==> src/rtl/base_aburp_src.sv <==
// base_aburp_src: circular-buffer source for a burp-buffered receiver; o_v is gated by a registered copy of early ready o_r
module base_aburp_src #(
  parameter int width = 1,
  parameter int depth = 4
) (
  input  logic                    clk,
  input  logic                    reset,
  input  logic                    i_v,
  output logic                    i_r,
  input  logic [0:width-1]        i_d,
  output logic                    o_v,
  input  logic                    o_r,
  output logic [0:width-1]        o_d,
  output logic [0:$clog2(depth)]  count
);
  localparam int aw = $clog2(depth);
  logic [0:width-1] mem [depth];
  logic [aw-1:0]    wr_ptr, rd_ptr;
  logic             o_r_q, push, pop;
  assign i_r  = count < (aw+1)'(depth);
  assign o_v  = (|count) & o_r_q;
  assign o_d  = mem[rd_ptr];
  assign push = i_v & i_r;
  assign pop  = o_v;
  always_ff @(posedge clk)
    if (push) mem[wr_ptr] <= i_d;
  // pointers wrap naturally because depth is a power of two
  always_ff @(posedge clk or negedge reset)
    if (!reset) begin
      wr_ptr <= '0;
      rd_ptr <= '0;
      count  <= '0;
      o_r_q  <= 1'b0;
    end else begin
      wr_ptr <= wr_ptr + aw'(push);
      rd_ptr <= rd_ptr + aw'(pop);
      count  <= count + (aw+1)'(push) - (aw+1)'(pop);
      o_r_q  <= o_r;
    end
endmodule

==> config.mk <==
export PLATFORM = ihp-sg13g2
export DESIGN_NAME = base_aburp_src
export DESIGN_NICKNAME = d
export VERILOG_FILES = /design/src/rtl/base_aburp_src.sv
export SDC_FILE = /design/constraint.sdc
export NUM_CORES = 1
export LEC_CHECK = 0
export ABC_AREA = 1
export BUFFER_PORTS_ARGS = -buffer_cell sg13g2_buf_1
export CAP_MARGIN = 20
export CORE_AREA = 18 18 81 84
export DETAILED_ROUTE_END_ITERATION = 16
export DIE_AREA = 0 0 99 102
export HOLD_SLACK_MARGIN = 0.02
export PLACE_DENSITY = 0.4
export SLEW_MARGIN = 20
export SYNTH_ARGS = -nofsm -noshare
export SYNTH_HDL_FRONTEND = slang
export SYNTH_SLANG_ARGS = --single-unit
==> constraint.sdc <==
create_clock -name clk -period 1.16 [get_ports clk]
set_clock_uncertainty 0.1 [all_clocks]
set_input_delay 0 -clock clk [delete_from_list [all_inputs] [get_ports clk]]
set_output_delay 0 -clock clk [all_outputs]
set_load 0.03 [all_outputs]
# Word level (Yosys, flattened, before mapping)
# Memory sizes are Yosys's and may differ from the RTL's.
# Index checks and enable logic that the tools add are counted.
[word_totals]
mem_count = 1
reg_bits = 8
ramBits = 4
in_bits = 5
out_inout_bits = 6
[memory_table]
columns = ["memory", "words", "word_bits", "rd", "rd_ports_with_merged_regs", "wr", "line_no", "text"]
rows = [
  ["mem", 4, 1, 1, 0, 1, "17", "logic [0:width-1] mem [depth];"],
]
[classes]
muxes = 2
addsub = 4
n_reduce_logical = 1
n_bitwise = 2
n_lt_le_gt_ge = 1
[op_table]
columns = ["op", "n"]
rows = [
  ["$add 2x1->2", 2],
  ["$add 3x1->3", 1],
  ["$lt 3x3->1 const B", 1],
  ["$reduce_or 3->1", 1],
  ["$sub 3x1->3", 1],
  ["$and 1x1->1", 2],
  ["$mux 1", 2],
]

# Logic depth before layout (Yosys ltp)
# Gate-level depths: netlist of run 1.
[depth]
word_depth = 4
depth_mapped = 7

# Least setup slack after synthesis of run 1
# OpenSTA, ideal clock, no wires.
[synth_timing]
path_kind = "register to register"
startpoint = "reg count[0] (netlist bit)"
endpoint = "reg count[1] (netlist bit)"
slack_ns = 0.137
stages_incl_launch_ff = 7
period_less_slack_ns = 1.023
t_arrival_ns = 0.798
path_cell_list = "dfrbpq_1 > inv_4 > nand2_2 > nand3_1 > nand2_1 > nand2_2 > xor2_1"
[synth_between]
elab_chain_cells = 4
[synth_rtl]
columns = ["item", "line_no", "text"]
rows = [
  ["start: declaration", "14", "output logic [0:$clog2(depth)] count"],
  ["start signal: assignment", "37", "count <= count + (aw+1)'(push) - (aw+1)'(pop);"],
  ["$lt 3x3->1", "20", "assign i_r = count < (aw+1)'(depth);"],
  ["via i_r", "9", "output logic i_r,"],
  ["$and 1x1->1", "23", "assign push = i_v & i_r;"],
  ["$add 3x1->3", "37", ""],
  ["$sub 3x1->3", "37", ""],
]
# The timed path passes the listed nets, and every way through them passes these cells.

# Worst setup path in the final report of run 1
[layout_timing]
startpoint = "reg count[0] (netlist bit)"
endpoint = "reg count[0] (netlist bit)"
[layout_between]
elab_chain_cells = 4
[layout_rtl]
columns = ["item", "line_no"]
rows = [
  ["$lt 3x3->1", "20"],
  ["$and 1x1->1", "23"],
  ["$add 3x1->3", "37"],
  ["$sub 3x1->3 (*)", "37"],
]
# Every way passes the cells marked *; elsewhere a longest branch is shown, timed or not.

==> summary by stage, run 1 <==
GRT
The via count of the first global-routing pass came to 455. Across every metal layer, demand over resource in global routing totals ~2.6%. The first global-routing pass estimated 2628 um of wire. The largest net degree at the start of global routing is 9.

The initial antenna violation count is 0. Global routing finished with a remaining overflow of 0.

Logic synthesis
The synthesized area divided by synthesized cell count is 16.56 sq um. The compound-gate portion of the synthesized area is roughly 8.5%. The multiplexer area fraction after synthesis is 0%. For this run, the number of Yosys warnings is 1.

The post-synthesis instance area is roughly 1000 sq um. The synthesized instance count is 63. The xor-xnor portion of the synthesized cell area is 6.957%. After synthesis, the netlist uses 17 different library cells.

Sequential cells were found to cover between 50% and 60% of the synthesized design area. The synthesized-area fraction occupied by and/or/nand/nor cells is 20.87%. The number of storage elements in the synthesis netlist is 12. After synthesis, the largest family of logic cells by area is simple AND/OR/NAND/NOR gates.

Final layout
The library cells used most frequently in the layout, excluding fill and tap cells, are sg13g2_dfrbpq_1, sg13g2_nand2_1, sg13g2_buf_1. The post-route netlist has 15.85% of its cells at a drive strength greater than 1. The net total in the final layout is 89. The fraction of the core area covered by cells at the end of the flow is a little under a third. The number of antenna repair diodes is 0. The most frequent standard cell in the layout excluding fill and tap cells is sg13g2_dfrbpq_1. The relative area change from synthesis to final layout is 16.35%.

STA
For this run, the top clock speed supported by timing is 1036 MHz. The total count of hold-check failures in the final report is 0. The minimum clock period after layout is roughly 0.97 ns. For the final routed database, the setup TNS stands at 0 ns.

Setup repair after global routing left no endpoint under its margin. The max-fanout violation count is 0. The post-route clock period utilization is 83.22%. The number of max-slew violations in the final report is 0. Measured against its own limit, the worst slew margin works out to 90.31%. For the pin with the worst max-slew slack, the measured transition is between 0.2 and 0.25 ns. The final count of negative-setup-slack endpoints is 0.

Worst setup path
The delay of the slowest cell on the worst path is 0.25 ns. The critical path start-end classification is reg2reg. The worst setup path is captured at a flop.

In this run the worst path has a maximum fanout of 5. In this design, the critical path's most frequently occurring cell is sg13g2_nand3_1. The worst setup path is launched from a flop. The critical path goes through inv_4, nand2_2, nand3_1, a21oi_2, nand3_1, nand2_1. The worst endpoint data arrival time is slightly above 0.9 ns. The slowest cell on the critical path is sg13g2_dfrbpq_1.

STA puts the critical path data required time at 1.12 ns.

Clocking
Buffers inserted during clock tree synthesis total 3. The clock latency on the worst-skew pair is 0.17 ns. TritonCTS built the clock tree. The tree is rooted in a sg13g2_buf_2. The number of resized instances in the post-cts repair step is 0. The clock passes through at most 2 buffers.

The number of buffers inserted by post-CTS setup repair is 0. The number of sinks driven by the clock tree is 12. After clock tree synthesis, the flow added hold-fix buffers numbering 3.

After clock tree synthesis, the clock-pin slew on the worst setup and hold paths is 0.07 ns. The level count of the clock H-tree is 1.

Placed design
The count of buffers added on input and output ports is 10. Routability-driven placement finished with a final weighted congestion of 0.4515. The detailed placement HPWL is approximately 1200 um.

Die
In this run the horizontal extent of the chip is slightly below 100 um. After floorplanning, the core was sized to cover 4010 sq um. The floorplan step defined a die boundary enclosing roughly 10000 sq um.

Tap insertion was completed with 0 tapcells. The effective utilization at floorplan is 26.02%. During I/O placement, the number of pins put on the boundary was 11. The number of core rows is 17. The chip height is slightly above 100 um.

Route
The pre-antenna-repair detailed-routing pass consisted of 2 iterations. The detail-routed via count per cell is 5.256. The detailed-route wire length is 1574 um. The number of routed nets with antenna violations is 0. After detailed routing, the average wire length per cell comes to approximately 19 um. The post-route DRC violation count is 0.

The final route contains around 430 vias. In this run, the number of DRC markers left after iteration 0 of detailed routing was 16.

Pwr
The static leakage is 178.5 nW. The power density over cell area is 1272 nW/um^2. The maximum VDD drop is approximately 17 mV.

Flow run
The max-capacitance violation count is 0.

Status
The run finished with clean final reports.

Hold path
The worst hold path belongs to the class in2async.
cell type report:
class | count | area [sq um]
clock buffers | 3 | 27.22
multi-input cells | 39 | 379.2
tie cells | 4 | 29.03
fillers | 276 | 2796
inverters | 11 | 68.95
repair buffers | 13 | 121.6
flip-flops and latches | 12 | 587.9
through the flow:
stage          hold slack (ns)  power (W)  cells  area [sq um]  worst slack [ns]
6_report               0.09733   0.001543     82          1214            0.1946
5_1_grt                 0.1037   0.001653     82          1214           0.09747
4_1_cts                 0.1116   0.001555     82          1214            0.1884
3_5_place_dp          -0.01542   0.001415     76          1138            0.2136
3_3_place_gp          -0.01571   0.001416     76          1138            0.2100
2_1_floorplan         -0.06777   0.001287     66          1065            0.1368
worst paths after layout:
| check | start | depth (start not counted) | slack (ns) | to |
|---|---|---|---|---|
| min reg2reg | mem[1] | 2 | 0.20 | mem[1] |
| max in group asynchronous | reset | 1 | 0.84 | rd_ptr[1] |
| min in group clk | o_r | 2 | 0.17 | o_r_q |
| max | count[0] | 6 | 0.19 | count[0] |
| max reg2reg | count[0] | 6 | 0.19 | count[0] |
| min | reset | 1 | 0.1 | o_r_q |
flip-flops by register name (all words and copies together), names as in the netlist:
| signal | count |
|---|---|
| o_r_q | 1 |
| rd_ptr | 2 |
| count | 3 |
| mem | 4 |
| wr_ptr | 2 |
critical path, delay by kind of cell (launching register included):
kind | cells | cell delay (ns)
buffers and inverters | 1 | 0.04
and+or+nand+nor | 4 | 0.34
DFF | 1 | 0.25
AOI/OAI and AO/OA | 1 | 0.12
synth_stat cells (all sizes together):
library cell | number | area share [%]
a21oi | 3 | 3.1
a22oi | 1 | 1.0
dfrbpq | 12 | 56
inv | 11 | 6.6
nand2 | 16 | 13
nand3 | 6 | 5.2
nand4 | 1 | 1.0
nor2 | 2 | 1.7
o21ai | 5 | 4.3
tiehi | 1 | 0.70
xnor2 | 4 | 5.6
xor2 | 1 | 1.4
per-layer routing:
| layer | routed length [um] | GRT usage, % |
|---|---|---|
| Metal2 | 877 | 6.723 |
| Metal3 | 692 | 3.902 |
| Metal4 | 4 | 0 |
| Metal5 | 0 | 0 |
logic make-up after synthesis:
kind of cell	after synthesis
other	1
buffers and inverters	11
AOI/OAI and AO/OA	9
and+or+nand+nor	25
xor gates and xnor gates	5
DFF	12
power breakdown:
group | switching, W | internal, W | total, W
logic | 0.000316 | 0.000181 | 0.000496
clock network | 0.0000871 | 0.0000520 | 0.000139
registers | 0.0000927 | 0.000815 | 0.000908
total | 0.000496 | 0.00105 | 0.00154
Power figures use the tool's default switching activity.
==> run 2, diff against run 1 <==
Clock period 1.16 ns to 0.9 ns, I/O delays scaled along.
==> summary by stage, run 2 (same netlist as run 1, synthesis figures left out) <==
Status
The run finished, with violations left. The final reports fail on negative setup slack.

Worst setup path
Of all nets on the critical path, the largest fanout is 4. The worst path required time is 0.86 ns. Counting stages on the worst path, the most repeated cell is sg13g2_nand2_2.

Data on the critical path arrives at its endpoint at 0.91 ns. The kind of start point of the critical path is an input pin. The slowest cell on the critical path is sg13g2_dlygate4sd3_1. The critical path contains buffers and inverters numbering 2 combined. The gate family responsible for the most delay along the worst path is simple AND/OR/NAND/NOR gates. The signal on the critical path passes through dlygate4sd3_1, buf_1, nand2_2, nand4_1, nand2_2, nand3_1, nand2_1. In this design, the stage delay of the slowest critical-path cell is 0.36 ns. The critical path is of the in2reg type. The kind of capture point of the worst setup path is a flop.

STA
The post-route clock period utilization is 105.5%. The final count of negative-setup-slack endpoints is 3. For the finished layout, the period the worst path requires is 0.9496 ns. The total count of hold-check failures in the final report is 0. The max-fanout violation count is 0. Summed over all failing endpoints, the final setup total negative slack is -0.06597 ns. The maximum achievable frequency is 1053 MHz.

Setup repair after global routing could not meet its margin everywhere. The number of max-slew violations in the final report was 0. The worst pin sits at a relative slew slack of roughly nine tenths. The final worst slack is -0.04962 ns.

For the pin with the worst max-slew slack, the measured transition is around 0.25 ns.

Route
The detailed-route wire length is 1756 um. The first detailed-routing pass ran for 4 iterations. The count of nets left with antenna violations once routing finished came out at 0.

After detailed routing, the average wire length per cell comes to around 19 um. The violation count after the first detailed-route iteration is 19. For this run, design rule violations remaining after detail routing come to 0. The total number of vias is 475.

The detail-routed via count per cell is 5.053.

GRT
The largest net degree at the start of global routing is 9. Global routing used 2.816% of the available tracks. The remaining global-route overflow is 0.

The initial antenna violation count is 0. The first global-routing pass estimated 2937 um of wire. The via count of the first global-routing pass is 501.

Die
11 I/O pins were placed. The horizontal die dimension is 99 um. The area of the core region is 4010 sq um.

Measured along the y axis, the die boundary spans a little over 100 um. The effective utilization at floorplan is roughly a quarter. The floorplan has 17 rows.

During tapcell insertion the tool placed 0 well taps. The floorplan step defined a die boundary enclosing 10100 sq um.

Clocking
Counting every sink on the clock net gives 12. The level count of the clock H-tree is 1. The TritonCTS clock tree is built. In this run, CTS created clock tree buffers numbering 3. The cell sitting at the root of the clock tree is a sg13g2_buf_2. After clock tree synthesis, the clock-pin slew on the worst setup and hold paths is 0.07 ns. No sink is reached through more buffers than the 2 on the longest clock path. The clock latency on the worst-skew pair is 0.17 ns.

Pwr
The design draws 0.002170 W. The static leakage is 170.1 nW. The power density over cell area is 1608 nW/um^2. The worst-case IR drop observed on VDD is 4.889 mV.

Final layout
The flip-flop count of the largest register after layout is 4. The number of standard cells in the final layout excluding fillers is 94. Ranked by flip-flop count, first place goes to mem. The largest registers in the layout are mem x4, count x3.

The number of filler instances in the final layout is 275. The repair_antennas step left the layout with diodes totalling 0. After the last flow step, the layout net total stands at 100.

From synthesis to final layout, the design area changed by 29.39%. The sequential standard cell area is between 500 and 600 sq um. For this run, the share of the core covered by cells in the final layout is 33.67%. In the layout the commonest cells are sg13g2_buf_1, sg13g2_nand2_1, sg13g2_dfrbpq_1. Cells with a size suffix above 1 make up 22.34% of the layout. The library cell used most frequently in the layout, excluding fill and tap cells, is sg13g2_buf_1. Summing all multi-input logic gate instances after layout gives 382.8 sq um.

Placed design
OpenSTA, run right after detailed placement, puts the worst setup slack at 0.006338 ns. The total of buffers placed on input and output ports is 10. Detailed placement ended at an HPWL of 1250 um. The number of cells after detailed placement is 81. The congestion estimate from routability-driven global placement came to 0.4514.

Hold path
The path class of the tightest hold or removal check is in2async.

Flow run
Max-cap violations in this run came to 0.
[run 2: where the power goes]
group | total [W] | internal, W | switching, W
clock | 0.000200 | 0.0000794 | 0.000120
combinational | 0.000794 | 0.000340 | 0.000454
sequential | 0.00118 | 0.00106 | 0.000114
[run 2: final timing paths]
| path | startpoint | endpoint | slack (ns) | cells past startpoint |
|---|---|---|---|---|
| worst max-delay path | i_v | count[0] | -0.05 | 7 |
| worst min-delay path | reset | count[1] | 0.10 | 1 |
| worst max register to register | count[0] | count[0] | -0.04 | 6 |
| worst min register to register | mem[1] | mem[1] | 0.20 | 2 |
| max in group asynchronous | reset | o_r_q | 0.58 | 1 |
| min in group clk | o_r | o_r_q | 0.17 | 2 |
[run 2: repair_timing]
item	4_1_cts	5_1_grt
setup buffers	4	2
gates resized for setup	5	4
hold buffers	3	0
endpoints found under the setup margin	4	8
endpoints found under the hold margin	6	0
pin swaps	2	3
[run 2: area by class of cell]
cell class              count  area share (%)
multi-input cells          39           28.36
clock buffers               4           2.554
flip-flops and latches     12           43.95
tie cells                   4           2.151
inverters                  11           5.511
repair buffers             24           17.47
[run 2: layer usage]
metal   track usage [%]  routed length (um)
Metal5                0                   0
Metal4                0                   3
Metal3            3.976                 722
Metal2            7.663                1030
[run 2: stage by stage]
step	area [sq um]	hold slack, ns
2_1_floorplan	1071	-0.06777
3_3_place_gp	1179	-0.01628
3_5_place_dp	1179	-0.01461
4_1_cts	1317	0.1153
5_1_grt	1350	0.1245
6_report	1350	0.1002
==> run 3, diff against run 2 <==
Settings changed: GPL_TIMING_DRIVEN set to 0.
==> summary by stage, run 3 (same netlist as run 1, synthesis figures left out) <==
Status
The flow ran to the end, but the final reports show violations. The checks that failed: negative setup slack.

STA
On the final layout, the worst hold slack is 0.01937 ns. The max-fanout violation count is 0. The final count of negative-setup-slack endpoints is 1.

The final setup TNS is -0.01670 ns. At the pin with the least slew margin, the transition time is 0.2376 ns. The total count of hold-check failures in the final report is 0. The minimum clock period after layout is 0.9167 ns. The maximum achievable frequency is 1091 MHz. The relative max-transition margin is 90.52%.

Setup slack on the critical path of the routed design comes to -0.01670 ns. The number of max-slew violations in the final report is 0. The worst path uses 101.9% of the clock period. Setup repair after global routing could not meet its margin everywhere.

Pwr
Net switching is 31.12% of the power. Across the VDD grid, the largest voltage drop is between 7 and 8 mV. Of the total power, the clock network draws 9.0%. The power density over cell area is 1632 nW/um^2.

The relative contribution of combinational cells to total power is 34.1%. For this design the total switching power over the nets is about 0.00064 W. The proportion of power drawn by flip-flops and latches is 56.9%.

The internal power of the cells is between 0.001 and 0.0015 W. The static leakage is 174.7 nW.

GRT
The remaining global-route overflow is 0. The via count of the first global-routing pass came to 476. The initial antenna violation count is 0. The first global-routing pass estimated 2707 um of wire. The global-route usage over all layers is around 2.5%. The largest net degree at the start of global routing is 9.

Final layout
The number of antenna repair diodes is 0. The most frequent standard cell in the layout excluding fill and tap cells is sg13g2_buf_1. The net total in the final layout is 95. The layout has 279 filler cells.

Compared with the post-synthesis result, the final layout area differs by 21.39%. The register with the most flip-flops in the layout has 4 of them. The number of standard cells in the final layout excluding fillers is 89. In the layout the commonest cells are sg13g2_buf_1, sg13g2_nand2_1, sg13g2_dfrbpq_1. Cells fill 31.58% of the core in the end. Ranked by flip-flop count, first place goes to mem. The largest registers in the layout are mem x4, count x3. The post-route netlist has about a fifth of its cells at a drive strength greater than 1.

Route
The length of routed Metal4 wiring is 0 um. In this run the remaining antenna-violating nets after routing total 0. In the detailed route, the total length drawn on Metal3 is 616 um. The detailed-route wire length is 1608 um. The first detailed-routing pass took 2 iterations.

The post-route DRC violation count is 0. For this block, the initial DRC count from the detailed router was 18. The detailed router put a total of 992 um of wire on Metal2. The total number of vias is between 400 and 500.

Dividing the detail-routed wire length by the instance count gives 18.07 um. After detailed routing, the number of vias per cell comes to 4.809.

Worst setup path
The critical path goes through nor2_2, nand2_2, nand4_1, nand2_2, nand3_1, nand2_1. On the critical path, the stage with the largest delay is an instance of sg13g2_dfrbpq_2. Among the stages of the critical path, the cell type that occurs most often is sg13g2_nand2_2.

The worst path required time is 0.86 ns. STA classifies the critical path endpoint as a flop. The worst setup path is of the reg2reg kind. The worst endpoint data arrival time is 0.87 ns. In this run the critical register-to-register path is launched from count[0]. Along the worst path, the maximum fanout reaches 3. In this design, the stage delay of the slowest critical-path cell is 0.22 ns. The endpoint identified for the worst register-to-register timing path is count[0]. The setup slack of the most critical reg-to-reg path is -0.02 ns.

STA classifies the critical path startpoint as a flop. The number of cells on the worst reg-to-reg path is 6.

Hold path
In this run the most critical hold path is launched from i_v. The path class of the lowest-slack min-delay path is in2reg. For hold timing, the worst endpoint is wr_ptr[0]. The cell depth of the worst min-delay path is 4.

Die
The tap cell count is 0. The horizontal die dimension is 99 um. The number of I/O pins is 11. Row generation in the floorplan step produced 17 rows. Once the floorplan was initialized, standard cells occupied 26.02% of the core. In this run the vertical extent of the chip is 102 um. The full die area is 10100 sq um. The total area inside the core boundary comes to between 4000 and 5000 sq um.

Placed design
The worst slack after detailed placement is -0.02066 ns. The total of buffers placed on input and output ports is 10. The wire-length estimate of the detail-placed layout is 1183 um.

Including well taps, the total number of placed cells is 76. The final weighted congestion of routability-driven global placement is 0.4511.

Clocking
The level count of the clock H-tree is 1. Clock tree synthesis inserted a total of 3 buffers. The clock net in this run drives a total of 12 sinks.

TritonCTS built the clock tree. The clock edge transition at the registers on the reported setup and hold paths is 0.07 ns. For the worst-skew pair, the clock arrives at the later sink with an insertion delay of 0.17 ns.

The cell at the root of the clock tree is sg13g2_buf_2. For this design, the CTS-stage hold fixing added 2 buffers. The maximum number of buffers from clock root to sink is 2.

Flow run
The max-capacitance violation count is 0.
-- run 3: changes by cell type in the layout (fill, tap and decap cells not counted), sizes merged --
cell / change
buf: -4
dlygate4sd3: -1
-- run 3: routing by layer --
layer,vias up,GRT usage (%),share of wire (%)
Metal3,0,3.679,38
Metal5,-,0,0
Metal2,173,6.817,62
Metal4,0,0,0
Metal1,255,-,-
-- run 3: area by class of cell --
cell class / instances / area, sq um / share of cell area, %
multi-input cells: 39 / 379.2 / 29.94
flip-flops and latches: 12 / 593.3 / 46.85
tie cells: 4 / 29.03 / 2.292
repair buffers: 19 / 161.5 / 12.75
inverters: 11 / 68.95 / 5.444
clock buffers: 4 / 34.47 / 2.722
-- run 3: critical path, delay by kind of cell, from the launching register on --
| family | cells | cell delay [ns] |
|---|---|---|
| simple gates | 6 | 0.48 |
| flops | 1 | 0.22 |
-- run 3: worst max-delay path by stage --
stage                     to      from  cells after the start  slack, ns
finish              count[0]  count[0]                      6      -0.02
global placement    count[0]  count[0]                      7      -0.02
CTS                 count[0]  count[0]                      7      -0.03
floorplan           count[1]  count[0]                      6      -0.03
global route        count[0]  count[0]                      7      -0.08
detailed placement  count[0]  count[0]                      7      -0.02
-- run 3: through the flow --
step	power, W	cell area [sq um]
floorplan	0.001673	1071
global placement	0.001836	1143
detailed placement	0.001836	1143
CTS	0.002067	1246
global route	0.002210	1266
finish	0.002067	1266
-- run 3: repair_timing --
| action | in CTS | in global routing |
|---|---|---|
| endpoints found under the setup margin | 2 | 7 |
| setup buffers | 5 | 2 |
| pin swaps | 2 | 2 |
| endpoints found under the hold margin | 6 | 1 |
| gates resized for setup | 0 | 3 |
-- run 3: power groups by stage --
stage / Sequential [W] / Clock (W) / Combinational (W)
4_1_cts: 0.00118 / 0.000199 / 0.000689
6_report: 0.00118 / 0.000186 / 0.000705
3_5_place_dp: 0.00120 / 0 / 0.000633
5_1_grt: 0.00120 / 0.000221 / 0.000787
3_3_place_gp: 0.00120 / 0 / 0.000639
2_1_floorplan: 0.00123 / 0 / 0.000442
